This design was run with modified .lib files in place of the original ASAP7 PDK's. Gate delays, capacitances and power were changed (see the excerpt below), so these are not the results of the original ASAP7. The PDK's .lef, .gds and wire RC files are unchanged.

--- src/rtl/ro_puf_pkg.sv ---
// Shared types and constants for the RO-PUF response generator.
// Holds the FSM state enum, LFSR taps, default parameters and LFSR step.
package ro_puf_pkg;

   typedef enum logic [2:0] {
      IDLE,
      SETTLE,
      MEASURE,
      CAPTURE,
      DONE
   } state_t;

   // Feedback taps at bits 7,5,4,3
   localparam logic [7:0] LFSR_TAPS = 8'hB8;

   localparam int DEF_SEL_W          = 4;
   localparam int DEF_SETTLE_CYCLES  = 4;
   localparam int DEF_TIMEOUT_CYCLES = 4096;

   function automatic logic [7:0] lfsr_next(input logic [7:0] l);
      return {l[6:0], ^(l & LFSR_TAPS)};
   endfunction

endpackage

--- src/rtl/ro_puf_lfsr8.sv ---
// 8-bit Fibonacci LFSR that generates RO pair selects.
// Ports: clk, rst_n, load+seed (zero seed maps to 1), advance, state.
module ro_puf_lfsr8
   import ro_puf_pkg::*;
(
   input  logic       clk,
   input  logic       rst_n,
   input  logic       load,
   input  logic [7:0] seed,
   input  logic       advance,
   output logic [7:0] state
);

   logic [7:0] lfsr_q;

   // The all-zero state would lock the LFSR, so it is never loaded
   always_ff @(posedge clk or negedge rst_n) begin
      if (!rst_n) begin
         lfsr_q <= 8'h01;
      end else if (load) begin
         lfsr_q <= (seed == 8'h00) ? 8'h01 : seed;
      end else if (advance) begin
         lfsr_q <= lfsr_next(lfsr_q);
      end
   end

   assign state = lfsr_q;

endmodule

--- src/rtl/ro_puf_response_gen.sv ---
// Sequences RO-pair measurements on an external edge counter and packs
// count comparisons into an N_BITS response word on a valid/ready port.
module ro_puf_response_gen
   import ro_puf_pkg::*;
#(
   parameter int N_BITS         = 16,
   parameter int SEL_W          = DEF_SEL_W,
   parameter int SETTLE_CYCLES  = DEF_SETTLE_CYCLES,
   parameter int TIMEOUT_CYCLES = DEF_TIMEOUT_CYCLES
) (
   input  logic              clk,
   input  logic              rst_n,
   input  logic              req,
   input  logic [7:0]        challenge,
   output logic              busy,
   output logic [SEL_W-1:0]  sel_a,
   output logic [SEL_W-1:0]  sel_b,
   output logic              ctr_start,
   input  logic              ctr_done,
   input  logic [7:0]        count1,
   input  logic [7:0]        count2,
   output logic [N_BITS-1:0] resp,
   output logic              resp_valid,
   input  logic              resp_ready,
   output logic              resp_err,
   output logic [7:0]        tie_count
);

   localparam int TW = $clog2(TIMEOUT_CYCLES + SETTLE_CYCLES + 1);
   localparam int IW = $clog2(N_BITS);

   localparam logic [TW-1:0] SET_LAST = TW'(SETTLE_CYCLES - 1);
   localparam logic [TW-1:0] TO_LAST  = TW'(TIMEOUT_CYCLES - 1);
   localparam logic [IW-1:0] IDX_LAST = IW'(N_BITS - 1);

   state_t state_q, state_d;

   logic [TW-1:0]     timer_q;
   logic [IW-1:0]     idx_q;
   logic [N_BITS-1:0] resp_q;
   logic [7:0]        tie_q;
   logic              err_q;
   logic [7:0]        lfsr;
   logic              accept;
   logic              cmp_bit;
   logic              is_tie;

   assign accept  = (state_q == IDLE) && req;
   assign cmp_bit = count1 > count2;
   assign is_tie  = count1 == count2;

   ro_puf_lfsr8 u_lfsr (
      .clk     (clk),
      .rst_n   (rst_n),
      .load    (accept),
      .seed    (challenge),
      .advance (state_q == CAPTURE),
      .state   (lfsr)
   );

   // Both mux inputs on the same RO would compare it with itself
   always_comb begin
      sel_a = lfsr[SEL_W-1:0];
      sel_b = lfsr[2*SEL_W-1:SEL_W];
      if (sel_b == sel_a) begin
         sel_b = lfsr[SEL_W-1:0] ^ SEL_W'(1);
      end
   end

   always_ff @(posedge clk or negedge rst_n) begin
      if (!rst_n) begin
         state_q <= IDLE;
      end else begin
         state_q <= state_d;
      end
   end

   always_comb begin
      state_d = state_q;
      unique case (state_q)
         IDLE: begin
            if (req) state_d = SETTLE;
         end
         SETTLE: begin
            if (timer_q == SET_LAST) state_d = MEASURE;
         end
         MEASURE: begin
            if (ctr_done) begin
               state_d = CAPTURE;
            end else if (timer_q == TO_LAST) begin
               state_d = DONE;
            end
         end
         CAPTURE: begin
            state_d = (idx_q == IDX_LAST) ? DONE : SETTLE;
         end
         DONE: begin
            if (resp_ready) state_d = IDLE;
         end
         default: state_d = IDLE;
      endcase
   end

   always_ff @(posedge clk or negedge rst_n) begin
      if (!rst_n) begin
         timer_q <= '0;
         idx_q   <= '0;
         resp_q  <= '0;
         tie_q   <= '0;
         err_q   <= 1'b0;
      end else begin
         unique case (state_q)
            IDLE: begin
               timer_q <= '0;
               if (req) begin
                  idx_q  <= '0;
                  resp_q <= '0;
                  tie_q  <= '0;
                  err_q  <= 1'b0;
               end
            end
            SETTLE: begin
               timer_q <= (timer_q == SET_LAST) ? '0 : timer_q + TW'(1);
            end
            MEASURE: begin
               if (ctr_done) begin
                  timer_q <= '0;
               end else if (timer_q == TO_LAST) begin
                  timer_q <= '0;
                  err_q   <= 1'b1;
               end else begin
                  timer_q <= timer_q + TW'(1);
               end
            end
            CAPTURE: begin
               resp_q[idx_q] <= cmp_bit;
               if (is_tie && tie_q != 8'hFF) begin
                  tie_q <= tie_q + 8'd1;
               end
               if (idx_q != IDX_LAST) begin
                  idx_q <= idx_q + IW'(1);
               end
            end
            DONE: begin
               timer_q <= '0;
            end
            default: timer_q <= '0;
         endcase
      end
   end

   // Counter stays enabled through CAPTURE so the counts remain frozen
   assign ctr_start  = (state_q == MEASURE) || (state_q == CAPTURE);
   assign busy       = state_q != IDLE;
   assign resp_valid = state_q == DONE;
   assign resp       = resp_q;
   assign resp_err   = err_q;
   assign tie_count  = tie_q;

endmodule

--- config.mk ---
export PLATFORM = asap7
export DESIGN_NAME = ro_puf_response_gen
export DESIGN_NICKNAME = d
export VERILOG_FILES = /design/src/rtl/ro_puf_pkg.sv /design/src/rtl/ro_puf_lfsr8.sv /design/src/rtl/ro_puf_response_gen.sv
export SDC_FILE = /design/constraint.sdc
export NUM_CORES = 1
export LEC_CHECK = 0
export BC_NLDM_LIB_FILES = /design/modified/asap7sc7p5t_AO_RVT_FF_nldm_211120.lib /design/modified/asap7sc7p5t_INVBUF_RVT_FF_nldm_220122.lib /design/modified/asap7sc7p5t_OA_RVT_FF_nldm_211120.lib /design/modified/asap7sc7p5t_SIMPLE_RVT_FF_nldm_211120.lib /design/modified/asap7sc7p5t_SEQ_RVT_FF_nldm_220123.lib
export BUFFER_PORTS_ARGS = -buffer_cell BUFx2_ASAP7_75t_R
export CORE_MARGIN = 1.5
export CORE_UTILIZATION = 52
export CORNER = BC
export DETAILED_ROUTE_END_ITERATION = 8
export PLACE_DENSITY = 0.9
export SYNTH_ARGS = -nofsm -noshare
export SYNTH_HDL_FRONTEND = slang
export SYNTH_SLANG_ARGS = --single-unit
--- constraint.sdc ---
# times in ps, capacitances in fF
create_clock -name clk -period 150 [get_ports clk]
set_input_delay 15 -clock clk [delete_from_list [all_inputs] [get_ports clk]]
set_output_delay 15 -clock clk [all_outputs]
set_load 2 [all_outputs]
--- asap7_excerpts/config.mk ---
# Excerpt of asap7/config.mk
# The design's config.mk overrides what is set with ?=.
export DONT_USE_CELLS          = *x1p*_ASAP7* *xp*_ASAP7*
export DONT_USE_CELLS          += SDF* ICG*
export MIN_ROUTING_LAYER       ?= M2
export MIN_CLK_ROUTING_LAYER   ?= M4
export MAX_ROUTING_LAYER       ?= M7
--- asap7_excerpts/tech.lef ---
# Excerpt of asap7/lef/asap7_tech_1x_201209.lef
LAYER M1
  TYPE ROUTING ;
  DIRECTION VERTICAL ;
  PITCH 0.036 ;
  WIDTH 0.018 ;
END M1
LAYER M2
  TYPE ROUTING ;
  DIRECTION HORIZONTAL ;
  WIDTH 0.018 ;
  PITCH 0.045 0.036 ;
END M2
LAYER M3
  TYPE ROUTING ;
  DIRECTION VERTICAL ;
  PITCH 0.036 ;
  WIDTH 0.018 ;
END M3
LAYER M4
  TYPE ROUTING ;
  DIRECTION HORIZONTAL ;
  PITCH 0.048 ;
  WIDTH 0.024 ;
END M4
LAYER M5
  TYPE ROUTING ;
  DIRECTION VERTICAL ;
  PITCH 0.048 ;
  WIDTH 0.024 ;
END M5
LAYER M6
  TYPE ROUTING ;
  DIRECTION HORIZONTAL ;
  PITCH 0.064 ;
  WIDTH 0.032 ;
END M6
LAYER M7
  TYPE ROUTING ;
  DIRECTION VERTICAL ;
  PITCH 0.064 ;
  WIDTH 0.032 ;
  TYPE ROUTING ;
  DIRECTION VERTICAL ;
END M7
# Excerpt of asap7/lef/asap7sc7p5t_28_R_1x_220121a.lef
SITE asap7sc7p5t
  CLASS CORE ;
  SIZE 0.054 BY 0.270 ;
END asap7sc7p5t
--- asap7_excerpts/setRC.tcl ---
# Excerpt of asap7/setRC.tcl
# kohm/um and fF/um, for estimates until the routed wires are extracted.
set_layer_rc -layer M2 -resistance 4.62311E-02 -capacitance 1.84542E-01
set_layer_rc -layer M3 -resistance 3.63251E-02 -capacitance 1.53955E-01
set_layer_rc -layer M4 -resistance 2.03083E-02 -capacitance 1.89434E-01
set_layer_rc -layer M5 -resistance 1.93005E-02 -capacitance 1.71593E-01
set_layer_rc -layer M6 -resistance 1.18619E-02 -capacitance 1.76146E-01
set_layer_rc -layer M7 -resistance 1.25311E-02 -capacitance 1.47030E-01
set_wire_rc -signal -resistance 3.23151E-02 -capacitance 1.73323E-01
set_wire_rc -clock -resistance 5.13971E-02 -capacitance 1.44549E-01
--- asap7_excerpts/modified/cells.lib ---
/* modified .lib (not the original values) */
/* Excerpt of the modified library that the flow read. It holds, for a selection of cell families,
   the type with the most instances after synthesis of the first run. Some cells of the worst setup
   path after synthesis of the first run are included. Delay tables are given for some arcs of that
   path, cut to the rows and columns near its slews and loads. Further tables are examples, with
   their first few index points only. All files have the units and conditions of the first. Other
   cells, attributes and tables are omitted. */
/* /design/modified/asap7sc7p5t_AO_RVT_FF_nldm_211120.lib (modified) */
library (asap7sc7p5t_AO_RVT_FF_nldm_211120) {
  delay_model : table_lookup;
  capacitive_load_unit (1,ff);
  leakage_power_unit : "1pW";
  time_unit : "1ps";
  voltage_unit : "1V";
  nom_voltage : 0.77;
  lu_table_template (delay_template_7x7_x1) {
    variable_1 : input_net_transition;
    variable_2 : total_output_net_capacitance;
  }
  power_lut_template (power_template_7x7_x1) {
    variable_1 : input_transition_time;
    variable_2 : total_output_net_capacitance;
  }
  cell (AO21x1_ASAP7_75t_R) {
    area : 0.08748;
    leakage_power () {
      value : 96.7778;
    }
    pin (Y) {
      direction : output;
      function : "(A1 * A2) + (B)";
      max_capacitance : 46.08;
      timing () {
        related_pin : "A1";
        timing_sense : positive_unate;
        timing_type : combinational;
        cell_rise (delay_template_7x7_x1) {
          index_1 ("5, 10, 20");
          index_2 ("0.72, 1.44");
          values ( \
            "7.26024, 8.5996", \
            "7.7772, 9.11875", \
            "8.63312, 9.9992" \
          );
        }
      }
      internal_power () {
        related_pin : "B";
        when : "(!A1 * !A2)";
        rise_power (power_template_7x7_x1) {
          index_1 ("5, 10, 20");
          index_2 ("0.72, 1.44");
          values ( \
            "0.117089, 0.122598", \
            "0.111467, 0.116", \
            "0.108175, 0.112284" \
          );
        }
      }
    }
    pin (A1) {
      direction : input;
      capacitance : 0.880411;
      rise_capacitance : 0.880411;
      fall_capacitance : 0.868468;
    }
    pin (A2) {
      direction : input;
      capacitance : 0.900526;
      rise_capacitance : 0.900526;
      fall_capacitance : 0.900281;
    }
    pin (B) {
      direction : input;
      capacitance : 0.900937;
      rise_capacitance : 0.890082;
      fall_capacitance : 0.900937;
    }
  }
}
/* /design/modified/asap7sc7p5t_INVBUF_RVT_FF_nldm_220122.lib (modified) */
library (asap7sc7p5t_INVBUF_RVT_FF_nldm_211120) {
  lu_table_template (delay_template_7x7_x1) {
    variable_1 : input_net_transition;
    variable_2 : total_output_net_capacitance;
  }
  power_lut_template (power_template_7x7_x1) {
    variable_1 : input_transition_time;
    variable_2 : total_output_net_capacitance;
  }
  cell (BUFx2_ASAP7_75t_R) {
    area : 0.0729;
    leakage_power () {
      value : 114.812;
    }
    pin (Y) {
      direction : output;
      function : "A";
      max_capacitance : 92.16;
    }
    pin (A) {
      direction : input;
      capacitance : 0.640517;
      rise_capacitance : 0.640517;
      fall_capacitance : 0.640144;
    }
  }
  cell (BUFx6f_ASAP7_75t_R) {
    area : 0.1458;
    pin (Y) {
      direction : output;
      function : "A";
      max_capacitance : 184.32;
      timing () {
        related_pin : "A";
        timing_sense : positive_unate;
        timing_type : combinational;
        cell_fall (delay_template_7x7_x1) {
          index_1 ("10, 20");
          index_2 ("5.76, 11.52");
          values ( \
            "10.7886, 12.7764", \
            "13.021, 14.9724" \
          );
        }
      }
    }
    pin (A) {
      direction : input;
      capacitance : 1.47981;
      rise_capacitance : 1.47981;
      fall_capacitance : 1.47588;
    }
  }
  cell (INVx1_ASAP7_75t_R) {
    area : 0.04374;
    leakage_power () {
      value : 28.7023;
    }
    pin (Y) {
      direction : output;
      function : "!A";
      max_capacitance : 46.08;
      timing () {
        related_pin : "A";
        timing_sense : negative_unate;
        timing_type : combinational;
        cell_rise (delay_template_7x7_x1) {
          index_1 ("5, 10, 20");
          index_2 ("0.72, 1.44, 2.88");
          values ( \
            "3.7066, 5.11599, 7.87579", \
            "4.76141, 6.31614, 9.0635", \
            "6.25416, 8.31931, 11.5735" \
          );
        }
      }
      internal_power () {
        related_pin : "A";
        rise_power (power_template_7x7_x1) {
          index_1 ("5, 10, 20");
          index_2 ("0.72, 1.44, 2.88");
          values ( \
            "0.223243, 0.22992, 0.235398", \
            "0.214945, 0.218963, 0.22303", \
            "0.217843, 0.219413, 0.220723" \
          );
        }
      }
    }
    pin (A) {
      direction : input;
      capacitance : 0.793111;
      rise_capacitance : 0.793066;
      fall_capacitance : 0.793111;
    }
  }
}
/* /design/modified/asap7sc7p5t_OA_RVT_FF_nldm_211120.lib (modified) */
library (asap7sc7p5t_OA_RVT_FF_nldm_211120) {
  lu_table_template (delay_template_7x7_x1) {
    variable_1 : input_net_transition;
    variable_2 : total_output_net_capacitance;
  }
  cell (OA21x2_ASAP7_75t_R) {
    area : 0.10206;
    leakage_power () {
      value : 172.854;
    }
    pin (Y) {
      direction : output;
      function : "(A1 * B) + (A2 * B)";
      max_capacitance : 92.16;
    }
    pin (A1) {
      direction : input;
      capacitance : 0.840966;
      rise_capacitance : 0.829763;
      fall_capacitance : 0.840966;
    }
    pin (A2) {
      direction : input;
      capacitance : 0.881946;
      rise_capacitance : 0.881946;
      fall_capacitance : 0.881853;
    }
    pin (B) {
      direction : input;
      capacitance : 0.865397;
      rise_capacitance : 0.865397;
      fall_capacitance : 0.855783;
    }
  }
  cell (OAI21x1_ASAP7_75t_R) {
    area : 0.11664;
    pin (Y) {
      direction : output;
      function : "(!A1 * !A2) + (!B)";
      max_capacitance : 46.08;
      timing () {
        related_pin : "A1";
        timing_sense : negative_unate;
        timing_type : combinational;
        cell_rise (delay_template_7x7_x1) {
          index_1 ("10, 20");
          index_2 ("5.76, 11.52, 23.04");
          values ( \
            "15.8763, 26.4709, 47.4688", \
            "18.2404, 28.7166, 49.6282" \
          );
        }
      }
    }
    pin (A1) {
      direction : input;
      capacitance : 1.68533;
      rise_capacitance : 1.68533;
      fall_capacitance : 1.66589;
    }
    pin (A2) {
      direction : input;
      capacitance : 1.46733;
      rise_capacitance : 1.46555;
      fall_capacitance : 1.46733;
    }
    pin (B) {
      direction : input;
      capacitance : 1.87529;
      rise_capacitance : 1.87445;
      fall_capacitance : 1.87529;
    }
  }
}
/* /design/modified/asap7sc7p5t_SIMPLE_RVT_FF_nldm_211120.lib (modified) */
library (asap7sc7p5t_SIMPLE_RVT_FF_nldm_250407) {
  lu_table_template (delay_template_7x7) {
    variable_1 : input_net_transition;
    variable_2 : total_output_net_capacitance;
  }
  cell (AND3x1_ASAP7_75t_R) {
    area : 0.08748;
    cell_leakage_power : 92.2097;
    leakage_power () {
      value : 92.2097;
    }
    pin (Y) {
      direction : output;
      function : "(A * B * C)";
      max_capacitance : 46.08;
      timing () {
        related_pin : "A";
        timing_sense : positive_unate;
        timing_type : combinational;
        cell_rise (delay_template_7x7) {
          index_1 ("5, 10, 20");
          index_2 ("0.72, 1.44, 2.88");
          values ( \
            "8.33789, 9.69301, 12.007", \
            "9.0026, 10.3502, 12.6605", \
            "10.3202, 11.6749, 13.9925" \
          );
        }
      }
    }
    pin (A) {
      direction : input;
      capacitance : 0.659855;
      rise_capacitance : 0.658946;
      fall_capacitance : 0.659855;
    }
    pin (B) {
      direction : input;
      capacitance : 0.618571;
      rise_capacitance : 0.618571;
      fall_capacitance : 0.607289;
    }
    pin (C) {
      direction : input;
      capacitance : 0.651871;
      rise_capacitance : 0.651871;
      fall_capacitance : 0.639813;
    }
  }
  cell (NAND2x1_ASAP7_75t_R) {
    area : 0.08748;
    cell_leakage_power : 92.739;
    leakage_power () {
      value : 92.739;
    }
    pin (Y) {
      direction : output;
      function : "(!A) + (!B)";
      max_capacitance : 46.08;
      timing () {
        related_pin : "B";
        timing_sense : negative_unate;
        timing_type : combinational;
        cell_rise (delay_template_7x7) {
          index_1 ("5, 10, 20");
          index_2 ("0.72, 1.44, 2.88");
          values ( \
            "3.55088, 4.73789, 6.998", \
            "4.44821, 5.65234, 7.91741", \
            "5.72633, 7.3188, 9.84094" \
          );
        }
      }
    }
    pin (A) {
      direction : input;
      capacitance : 1.10056;
      rise_capacitance : 1.10056;
      fall_capacitance : 1.06622;
    }
    pin (B) {
      direction : input;
      capacitance : 1.10216;
      rise_capacitance : 1.10052;
      fall_capacitance : 1.10216;
    }
  }
  cell (NAND2x2_ASAP7_75t_R) {
    area : 0.1458;
    pin (Y) {
      direction : output;
      function : "(!A) + (!B)";
      max_capacitance : 92.16;
      timing () {
        related_pin : "A";
        timing_sense : negative_unate;
        timing_type : combinational;
        cell_fall (delay_template_7x7) {
          index_1 ("20, 40");
          index_2 ("2.88, 5.76, 11.52, 23.04");
          values ( \
            "5.4154, 7.36468, 10.8468, 17.5315", \
            "6.45508, 8.79704, 12.772, 19.7905" \
          );
        }
      }
    }
    pin (A) {
      direction : input;
      capacitance : 2.14107;
      rise_capacitance : 2.14107;
      fall_capacitance : 2.07691;
    }
    pin (B) {
      direction : input;
      capacitance : 2.2662;
      rise_capacitance : 2.26231;
      fall_capacitance : 2.2662;
    }
  }
  cell (NOR2x1_ASAP7_75t_R) {
    area : 0.08748;
    cell_leakage_power : 44.4967;
    leakage_power () {
      value : 44.4967;
    }
    pin (Y) {
      direction : output;
      function : "(!A * !B)";
      max_capacitance : 46.08;
      timing () {
        related_pin : "A";
        timing_sense : negative_unate;
        timing_type : combinational;
        cell_rise (delay_template_7x7) {
          index_1 ("5, 10, 20");
          index_2 ("0.72, 1.44");
          values ( \
            "3.63815, 4.65107", \
            "4.29164, 5.33689", \
            "5.13354, 6.37977" \
          );
        }
      }
    }
    pin (A) {
      direction : input;
      capacitance : 1.26375;
      rise_capacitance : 1.22119;
      fall_capacitance : 1.26375;
    }
    pin (B) {
      direction : input;
      capacitance : 1.28086;
      rise_capacitance : 1.28086;
      fall_capacitance : 1.27859;
    }
  }
  cell (OR3x1_ASAP7_75t_R) {
    area : 0.08748;
    cell_leakage_power : 70.6225;
    leakage_power () {
      value : 70.6225;
    }
    pin (Y) {
      direction : output;
      function : "(A) + (B) + (C)";
      max_capacitance : 46.08;
    }
    pin (A) {
      direction : input;
      capacitance : 0.712528;
      rise_capacitance : 0.712528;
      fall_capacitance : 0.711189;
    }
    pin (B) {
      direction : input;
      capacitance : 0.668374;
      rise_capacitance : 0.655591;
      fall_capacitance : 0.668374;
    }
    pin (C) {
      direction : input;
      capacitance : 0.704432;
      rise_capacitance : 0.690148;
      fall_capacitance : 0.704432;
    }
  }
  cell (OR4x1_ASAP7_75t_R) {
    area : 0.10206;
    pin (Y) {
      direction : output;
      function : "(A) + (B) + (C) + (D)";
      max_capacitance : 46.08;
      timing () {
        related_pin : "B";
        timing_sense : positive_unate;
        timing_type : combinational;
        cell_fall (delay_template_7x7) {
          index_1 ("5, 10");
          index_2 ("0.72, 1.44");
          values ( \
            "11.8688, 13.3103", \
            "12.3429, 13.7806" \
          );
        }
      }
    }
    pin (A) {
      direction : input;
      capacitance : 0.716054;
      rise_capacitance : 0.716054;
      fall_capacitance : 0.714364;
    }
    pin (B) {
      direction : input;
      capacitance : 0.668873;
      rise_capacitance : 0.656337;
      fall_capacitance : 0.668873;
    }
    pin (C) {
      direction : input;
      capacitance : 0.667444;
      rise_capacitance : 0.653636;
      fall_capacitance : 0.667444;
    }
    pin (D) {
      direction : input;
      capacitance : 0.687183;
      rise_capacitance : 0.67217;
      fall_capacitance : 0.687183;
    }
  }
  cell (OR5x2_ASAP7_75t_R) {
    area : 0.13122;
    pin (Y) {
      direction : output;
      function : "(A) + (B) + (C) + (D) + (E)";
      max_capacitance : 92.16;
      timing () {
        related_pin : "E";
        timing_sense : positive_unate;
        timing_type : combinational;
        cell_fall (delay_template_7x7) {
          index_1 ("10, 20, 40");
          index_2 ("2.88, 5.76, 11.52");
          values ( \
            "21.6059, 24.4657, 29.0876", \
            "22.3249, 25.1876, 29.8087", \
            "23.547, 26.4106, 31.0339" \
          );
        }
      }
    }
    pin (A) {
      direction : input;
      capacitance : 0.618317;
      rise_capacitance : 0.618317;
      fall_capacitance : 0.616681;
    }
    pin (B) {
      direction : input;
      capacitance : 0.569572;
      rise_capacitance : 0.557182;
      fall_capacitance : 0.569572;
    }
    pin (C) {
      direction : input;
      capacitance : 0.567404;
      rise_capacitance : 0.554261;
      fall_capacitance : 0.567404;
    }
    pin (D) {
      direction : input;
      capacitance : 0.567269;
      rise_capacitance : 0.553309;
      fall_capacitance : 0.567269;
    }
    pin (E) {
      direction : input;
      capacitance : 0.613019;
      rise_capacitance : 0.598257;
      fall_capacitance : 0.613019;
    }
  }
  cell (TIEHIx1_ASAP7_75t_R) {
    area : 0.04374;
    cell_leakage_power : 0.925385;
    leakage_power () {
      value : 0.925385;
    }
    pin (H) {
      direction : output;
      function : "1";
    }
  }
  cell (XNOR2x2_ASAP7_75t_R) {
    area : 0.16038;
    cell_leakage_power : 154.365;
    leakage_power () {
      value : 154.365;
    }
    pin (Y) {
      direction : output;
      function : "(A * B) + (!A * !B)";
      max_capacitance : 92.16;
      timing () {
        related_pin : "A";
        timing_sense : non_unate;
        timing_type : combinational;
        cell_rise (delay_template_7x7) {
          index_1 ("5, 10, 20");
          index_2 ("1.44, 2.88");
          values ( \
            "10.3676, 11.5014", \
            "10.9453, 12.0817", \
            "11.9565, 13.0914" \
          );
        }
      }
    }
    pin (A) {
      direction : input;
      capacitance : 1.645;
      rise_capacitance : 1.63526;
      fall_capacitance : 1.645;
    }
    pin (B) {
      direction : input;
      capacitance : 1.5418;
      rise_capacitance : 1.5418;
      fall_capacitance : 1.39569;
    }
  }
}
/* /design/modified/asap7sc7p5t_SEQ_RVT_FF_nldm_220123.lib (modified) */
library (asap7sc7p5t_SEQ_RVT_FF_nldm_220123) {
  lu_table_template (delay_template_7x7) {
    variable_1 : input_net_transition;
    variable_2 : total_output_net_capacitance;
  }
  power_lut_template (passive_power_template_7x1) {
    variable_1 : input_transition_time;
  }
  cell (DFFASRHQNx1_ASAP7_75t_R) {
    area : 0.37908;
    leakage_power () {
      value : 234.525;
    }
    pin (QN) {
      direction : output;
      function : "IQN";
      max_capacitance : 46.08;
      timing () {
        related_pin : "CLK";
        timing_sense : non_unate;
        timing_type : rising_edge;
        cell_fall (delay_template_7x7) {
          index_1 ("5, 10");
          index_2 ("2.88, 5.76");
          values ( \
            "29.9242, 36.0895", \
            "30.9085, 37.0719" \
          );
        }
      }
    }
    pin (CLK) {
      direction : input;
      capacitance : 0.523278;
      rise_capacitance : 0.523278;
      fall_capacitance : 0.523076;
      internal_power () {
        when : "(!D * !RESETN * !SETN * !QN)";
        rise_power (passive_power_template_7x1) {
          index_1 ("5, 10, 20");
          values ( \
            "0.371295, 0.365923, 0.360719" \
          );
        }
      }
    }
    pin (D) {
      direction : input;
      capacitance : 0.648366;
      rise_capacitance : 0.648366;
      fall_capacitance : 0.645331;
    }
    pin (RESETN) {
      direction : input;
      capacitance : 0.835025;
      rise_capacitance : 0.835025;
      fall_capacitance : 0.832315;
    }
    pin (SETN) {
      direction : input;
      capacitance : 1.21104;
      rise_capacitance : 1.20859;
      fall_capacitance : 1.21104;
    }
    ff (IQN,IQNN) {
      clear : "!SETN";
      clocked_on : "CLK";
      next_state : "!D";
      preset : "!RESETN";
    }
  }
}
# results with the modified .lib
Use of the excerpt's cells after synthesis of the first run
Instances and area: INVx1 (count 73, total area 3.193 sq um); DFFASRHQNx1 (count 53, total area 20.091 sq um); AO21x1 (count 28, total area 2.449 sq um); BUFx2 (count 22, total area 1.604 sq um); OA21x2 (count 21, total area 2.143 sq um); OR3x1 (count 21, total area 1.837 sq um); OAI21x1 (count 19, total area 2.216 sq um); AND3x1 (count 16, total area 1.400 sq um); NAND2x1 (count 14, total area 1.225 sq um); OR4x1 (count 13, total area 1.327 sq um); XNOR2x2 (count 12, total area 1.925 sq um); NOR2x1 (count 12, total area 1.050 sq um); BUFx6f (count 1, total area 0.146 sq um); NAND2x2 (count 1, total area 0.146 sq um); OR5x2 (count 1, total area 0.131 sq um); TIEHIx1 (count 1, total area 0.044 sq um); other types (16) (count 62, total area 7.421 sq um); all cells (count 370, total area 48.347 sq um).

Slew, load and delay along the worst setup path after synthesis of the first run
Ideal clock, no wire load.

Path type: register to register. Launch clock arrival: 0.0 ps.

Arc by arc: DFFASRHQNx1 (pins CLK -> QN, edges rise -> fall, slew at the input 0.0 ps, fanout 6, output load 5.22 fF, arc delay 34.0 ps, arrival at the output 34.0 ps); OR4x2 (pins A -> Y, edges fall -> fall, slew at the input 24.3 ps, fanout 6, output load 5.15 fF, arc delay 20.1 ps, arrival at the output 54.0 ps); OR5x2 (pins E -> Y, edges fall -> fall, slew at the input 10.9 ps, fanout 5, output load 5.17 fF, arc delay 23.9 ps, arrival at the output 78.0 ps); OAI21x1 (pins A1 -> Y, edges fall -> rise, slew at the input 12.0 ps, fanout 6, output load 7.80 fF, arc delay 20.1 ps, arrival at the output 98.1 ps); NAND2x2 (pins A -> Y, edges rise -> fall, slew at the input 36.2 ps, fanout 9, output load 7.71 fF, arc delay 9.8 ps, arrival at the output 107.9 ps); BUFx6f (pins A -> Y, edges fall -> fall, slew at the input 13.6 ps, fanout 10, output load 7.23 fF, arc delay 12.1 ps, arrival at the output 120.0 ps); OR4x1 (pins B -> Y, edges fall -> fall, slew at the input 7.0 ps, fanout 1, output load 1.10 fF, arc delay 12.8 ps, arrival at the output 132.8 ps); NAND2x1 (pins B -> Y, edges fall -> rise, slew at the input 6.0 ps, fanout 1, output load 0.65 fF, arc delay 3.6 ps, arrival at the output 136.4 ps).

Arrival: 136.4 ps. Required time: 140.5 ps. Slack: 4.1 ps.

# results with the modified .lib
==> metrics.txt, run 1 <==
routed wl M4 110 µm; post-CTS setup buffers 0; Post-DRT Antenna Nets 0; Core Box Area 90.8 µm²; Slew HR 82.7%; wire length on M2 326 µm; fin crit period 138 ps; Max-cap violations 0; f_max 7.26 GHz; vias per cell 6.87; die area 160 µm²; fillers 493; CTS Buffer Depth 2; status complete, no violations; Final nets 531; DR WL M3 556 µm; maximum number of pins on one net before global-route repair 38; CP Max Fanout 14; Final Skew 4.20 ps; Distinct cells, synth 32; grt M3 use 16.9%; share of flip-flops with an asynchronous set or reset 100%; Slew @ Worst Pin 55.2 ps; global routing's busiest layer M3; CTS tree done; drt drc 0; Yosys warnings 1; n_diodes 0; CTS root buf BUFx2; Area growth, synth to finish 22.2%; GRT M4 Usage 2.01%; Gate Count Post-Synth 370; clock-pin slew on the worst setup and hold paths 29 ps; DP Area 56.8 µm²; number of global-route vias before repair 3,629; Critical Path Start Type flop; Seq/Total Area, Yosys 41.6%; Initial Util 53.2%; Synth area leader DFFASRHQNx1; Die H 12.6 µm; final setup TNS 0 ps; Vias 3,937; die width 12.6 µm; clock sink total 53; Hold Path Class in -> async; Critical Path Start state_q[1]$_DFFE_PN0P_; M2 Usage GRT 15.2%; First-pass DRT Iterations 4; ys flop type DFFASRHQNx1; gr ovfl total 0; CTS HTree Levels 2; most numerous cell in the Yosys netlist INVx1; dpl hpwl 793 µm; DR WL/cell 1.80 µm; RSZ-0062 raised after global routing false; CTS Buf Count 5; gr usage total 7.56%; CP Class reg -> reg; syn_area_per_cell 0.131 µm²; fraction of layout cells with a size suffix above 1 32.4%; total I/O pin count 65; PwrDens 45,100 nW/µm²; max-slew violation count 0; design area 59.1 µm²; RR Startpoint state_q[1]$_DFFE_PN0P_; final worst path period share 91.8%; Req. time, crit path 174 ps; Final Wtd Congestion 0.544; crit path DAT 162 ps; top post-synthesis cells by count INVx1 (73), DFFASRHQNx1 (53), AO21x1 (28); global-route wire length before repair 1.65 mm; Synth area leaders DFFASRHQNx1 (42%), INVx1 (6.6%), AO21x1 (5.1%), OAI21x1 (4.6%), OA21x2 (4.4%); FF+latch count, synth 53; Final Hold Fails 0; Skew-Pair Late Insertion Delay 33 ps; initial detailed-routing violation count 146; leakage power 36.4 nW; Peak supply drop 17.6 mV; Placement Rows 35; # port buffers 64; post-synth top area share 41.6%; cell area after synthesis 48.3 µm²; final setup violating endpoints 0; Critical Path Sink Type flop; routed wire length 1.03 mm
cells by family after synthesis:
group	count (synthesis)	share of synthesized area [%]
buffers and inverters	96	10.2
AND/OR/NAND/NOR	103	19.9
other	1	0.0905
flip-flops	53	41.6
XOR/XNOR	12	3.98
AO/OA/AOI/OAI	105	24.3
metrics by stage:
stage | util [%] | setup WS [ps] | hold slack [ps] | cells | total power, mW
3_5_place_dp | 62.6 | 17.2 | 24.2 | 546 | 2.30
4_1_cts | 64.5 | 14.2 | 0.0229 | 566 | 2.65
6_report | 65.0 | 12.2 | 1.94 | 573 | 2.66
5_1_grt | 65.0 | 8.48 | 1.25 | 573 | 2.74
3_3_place_gp | 62.6 | 20.4 | 24.1 | 546 | 2.27
2_1_floorplan | - | 4.11 | -1.51 | 422 | 2.05
repair_timing:
item,CTS,global route
hold buffers,12,7
hold endpoints to repair,26,7
resized for setup,0,0
sequential cells by signal (all words and copies together) (netlist names):
signal	count
idx_q	4
resp	16
resp_err	1
state_q	3
tie_count	8
timer_q	13
u_lfsr.state	8
cell type report:
cell class                 count  area (µm²)  share of cell area (%)
clock buffer                   6       0.685                    1.16
clock inverter                 2       0.160                   0.272
inverter                      73        3.19                    5.41
multi-input combinational    220        23.3                    39.4
sequential                    53        20.1                    34.0
tap                           70        2.04                    3.46
tie                           53        2.32                    3.92
timing repair buffer          96        7.30                    12.4
cell usage in the layout, fill, tap and decap left out, types with 2 or more instances in the layout:
cell type,instances
OR3x1,21
AND5x1,6
TIEHIx1,53
AO21x2,2
NOR2x1,12
DFFASRHQNx1,53
AO21x1,28
BUFx2,88
BUFx3,11
OAI21x1,19
OA211x2,9
AOI22x1,2
OA21x2,21
AO22x1,2
AND2x2,7
AOI211x1,3
AO221x1,9
OR4x1,13
AO32x1,7
OR2x2,5
BUFx6f,2
INVx1,73
XNOR2x2,12
AND3x1,16
NAND2x1,14
AND4x1,5
per-layer routing:
layer / up-vias / share of wire, %
M1: 1478 / -
M2: 2109 / 32
M3: 300 / 54
M4: 50 / 11
M5: 0 / 3.7
M6: 0 / 0
M7: - / 0
report_power, final:
group	switching, mW	internal [mW]
Combinational	0.753	0.802
Clock	0.193	0.164
Sequential	0.137	0.614
path summary, 6_finish.rpt:
check | to | slack, ps | depth (start not counted)
worst max-delay path | state_q[0]$_DFFE_PN0P_ | 12 | 6
worst min-delay path | u_lfsr.state[4]$_DFFE_PN0P_ | 2 | 3
worst max register to register | state_q[0]$_DFFE_PN0P_ | 12 | 6
worst min register to register | resp_err$_DFFE_PN0P_ | 27 | 1
max in group asynchronous | u_lfsr.state[0]$_DFFE_PN1P_ | 127 | 3
min in group clk | state_q[2]$_DFFE_PN0P_ | 5 | 4
critical path, stage by stage, from the launching register on:
cell and delay (ps):
DFFASRHQNx1 39, INVx1 15, AND3x1 16, BUFx3 19, OAI21x1 13, OA211x2 22
INVx1 4
Power figures use the tool's default switching activity.
==> run 2, diff against run 1 <==
CORE_MARGIN = 2   (was 1.5)
CTS_CLUSTER_DIAMETER = 5   (was not set)
PLACE_DENSITY = 0.85   (was 0.9)
# results with the modified .lib
==> metrics.txt, run 2 (same netlist as run 1, synthesis figures left out) <==
status complete, no violations; Area growth, synth to finish 21.7%; Initial Util 53.5%; CP Max Fanout 18; RR Startpoint timer_q[1]$_DFFE_PN0N_; max FFs per register 16; dpl hpwl 810 µm; RSZ-0062 raised after global routing false; final worst path period share 90.8%; routed wire length 1.05 mm; cell count after placement 548; First-pass DRT Iterations 4; reg2reg end state_q[1]$_DFFE_PN0P_; Placement Rows 35; n_diodes 0; number of global-route vias before repair 3,689; Final Total Pwr 2.58 mW; die area 186 µm²; Final Hold Fails 0; Final Skew 4.00 ps; commonest cells after routing, fill and taps aside BUFx2 (86), INVx1 (73), DFFASRHQNx1 (53), TIEHIx1 (53), AO21x1 (28); clock-pin slew on the worst setup and hold paths 28 ps; # port buffers 64; global-route wire length before repair 1.68 mm; CTS Buf Count 5; Final nets 531; M2 Usage GRT 13.2%; Hold Path Class in -> async; Critical Path Sink Type flop; Max-cap violations 0; post-CTS setup buffers 0; most common cell after layout, fill and taps aside BUFx2; Final Wtd Congestion 0.547; Vias 3,870; reg2reg setup slack 14 ps; clock sink total 53; leakage power 36.1 nW; Peak supply drop 14.3 mV; Post-DRT Antenna Nets 0; PwrDens 43,900 nW/µm²; worst reg-to-reg path cell count 6; final std cells w/o fill 573; max-slew violation count 0; Core Box Area 90.3 µm²; gr usage total 6.86%; final setup violating endpoints 0; total I/O pin count 65; CTS HTree Levels 2; drt drc 0; CP Class reg -> reg; die width 13.6 µm; initial detailed-routing violation count 119; Req. time, crit path 173 ps; grt M3 use 15.4%; Slew HR 80.2%; GRT M4 Usage 1.93%; CTS root buf BUFx2; Skew-Pair Late Insertion Delay 32 ps; CTS Buffer Depth 2; crit path DAT 159 ps; gr ovfl total 0; Critical Path Start Type flop; Die H 13.6 µm; global routing's busiest layer M3; maximum number of pins on one net before global-route repair 39; final setup TNS 0 ps; vias per cell 6.75; Hold Buf Count CTS 12; Slew @ Worst Pin 63.3 ps; PostCTS Resize Cnt 0; CTS tree done; fin crit period 136 ps; f_max 7.34 GHz; DR WL/cell 1.83 µm; fraction of layout cells with a size suffix above 1 32.4%
## run 2: cell count changes in the layout (fill, tap and decap cells not counted)
cell / before / now
BUFx16f: 1 / 0
BUFx2: 88 / 86
BUFx3: 11 / 13
INVx3: 0 / 2
INVx5: 1 / 0
## run 2: routing by layer
metal  vias up  wire [µm]
M7           -          0
M6           0          0
M5           0         61
M4          55         89
M3         241        556
M2        2096        343
M1        1478          -
## run 2: worst max-delay path by stage
stage,start,to,depth (start not counted)
floorplan,timer_q[0]$_DFFE_PN0N_,state_q[1]$_DFFE_PN0P_,7
global placement,timer_q[1]$_DFFE_PN0N_,state_q[1]$_DFFE_PN0P_,6
detailed placement,timer_q[1]$_DFFE_PN0N_,state_q[1]$_DFFE_PN0P_,6
CTS,timer_q[1]$_DFFE_PN0N_,state_q[1]$_DFFE_PN0P_,6
global route,timer_q[1]$_DFFE_PN0N_,state_q[1]$_DFFE_PN0P_,6
finish,timer_q[1]$_DFFE_PN0N_,state_q[1]$_DFFE_PN0P_,6
## run 2: area by class of cell
class / instances / area [µm²]
fill: 514 / 31.5
timing repair buffer: 96 / 7.33
multi-input combinational: 220 / 23.3
clock inverter: 3 / 0.204
tie: 53 / 2.32
inverter: 73 / 3.19
clock buffer: 5 / 0.365
tap: 70 / 2.04
sequential: 53 / 20.1
## run 2: power breakdown
group	internal (mW)	switching, mW	total [mW]
registers	0.614	0.132	0.746
logic	0.814	0.758	1.57
clock network	0.0803	0.184	0.264
## run 2: worst max-delay path, cell delays in order, from the launching register on
cell and delay (ps):
DFFASRHQNx1 37, OR4x2 21, OR5x2 24, OAI21x1 12, NAND2x2 11, OR4x1 15
NAND2x1 4
## run 2: metrics by stage
stage	hold WS (ps)	instance area (µm²)	util (%)	setup WS (ps)
3_3_place_gp	23.4	57.0	63.1	21.4
6_report	0.159	58.8	65.1	13.8
3_5_place_dp	23.1	57.0	63.1	18.7
2_1_floorplan	-1.51	50.6	-	4.11
5_1_grt	0.269	58.8	65.1	9.88
4_1_cts	0.137	58.5	64.7	14.3
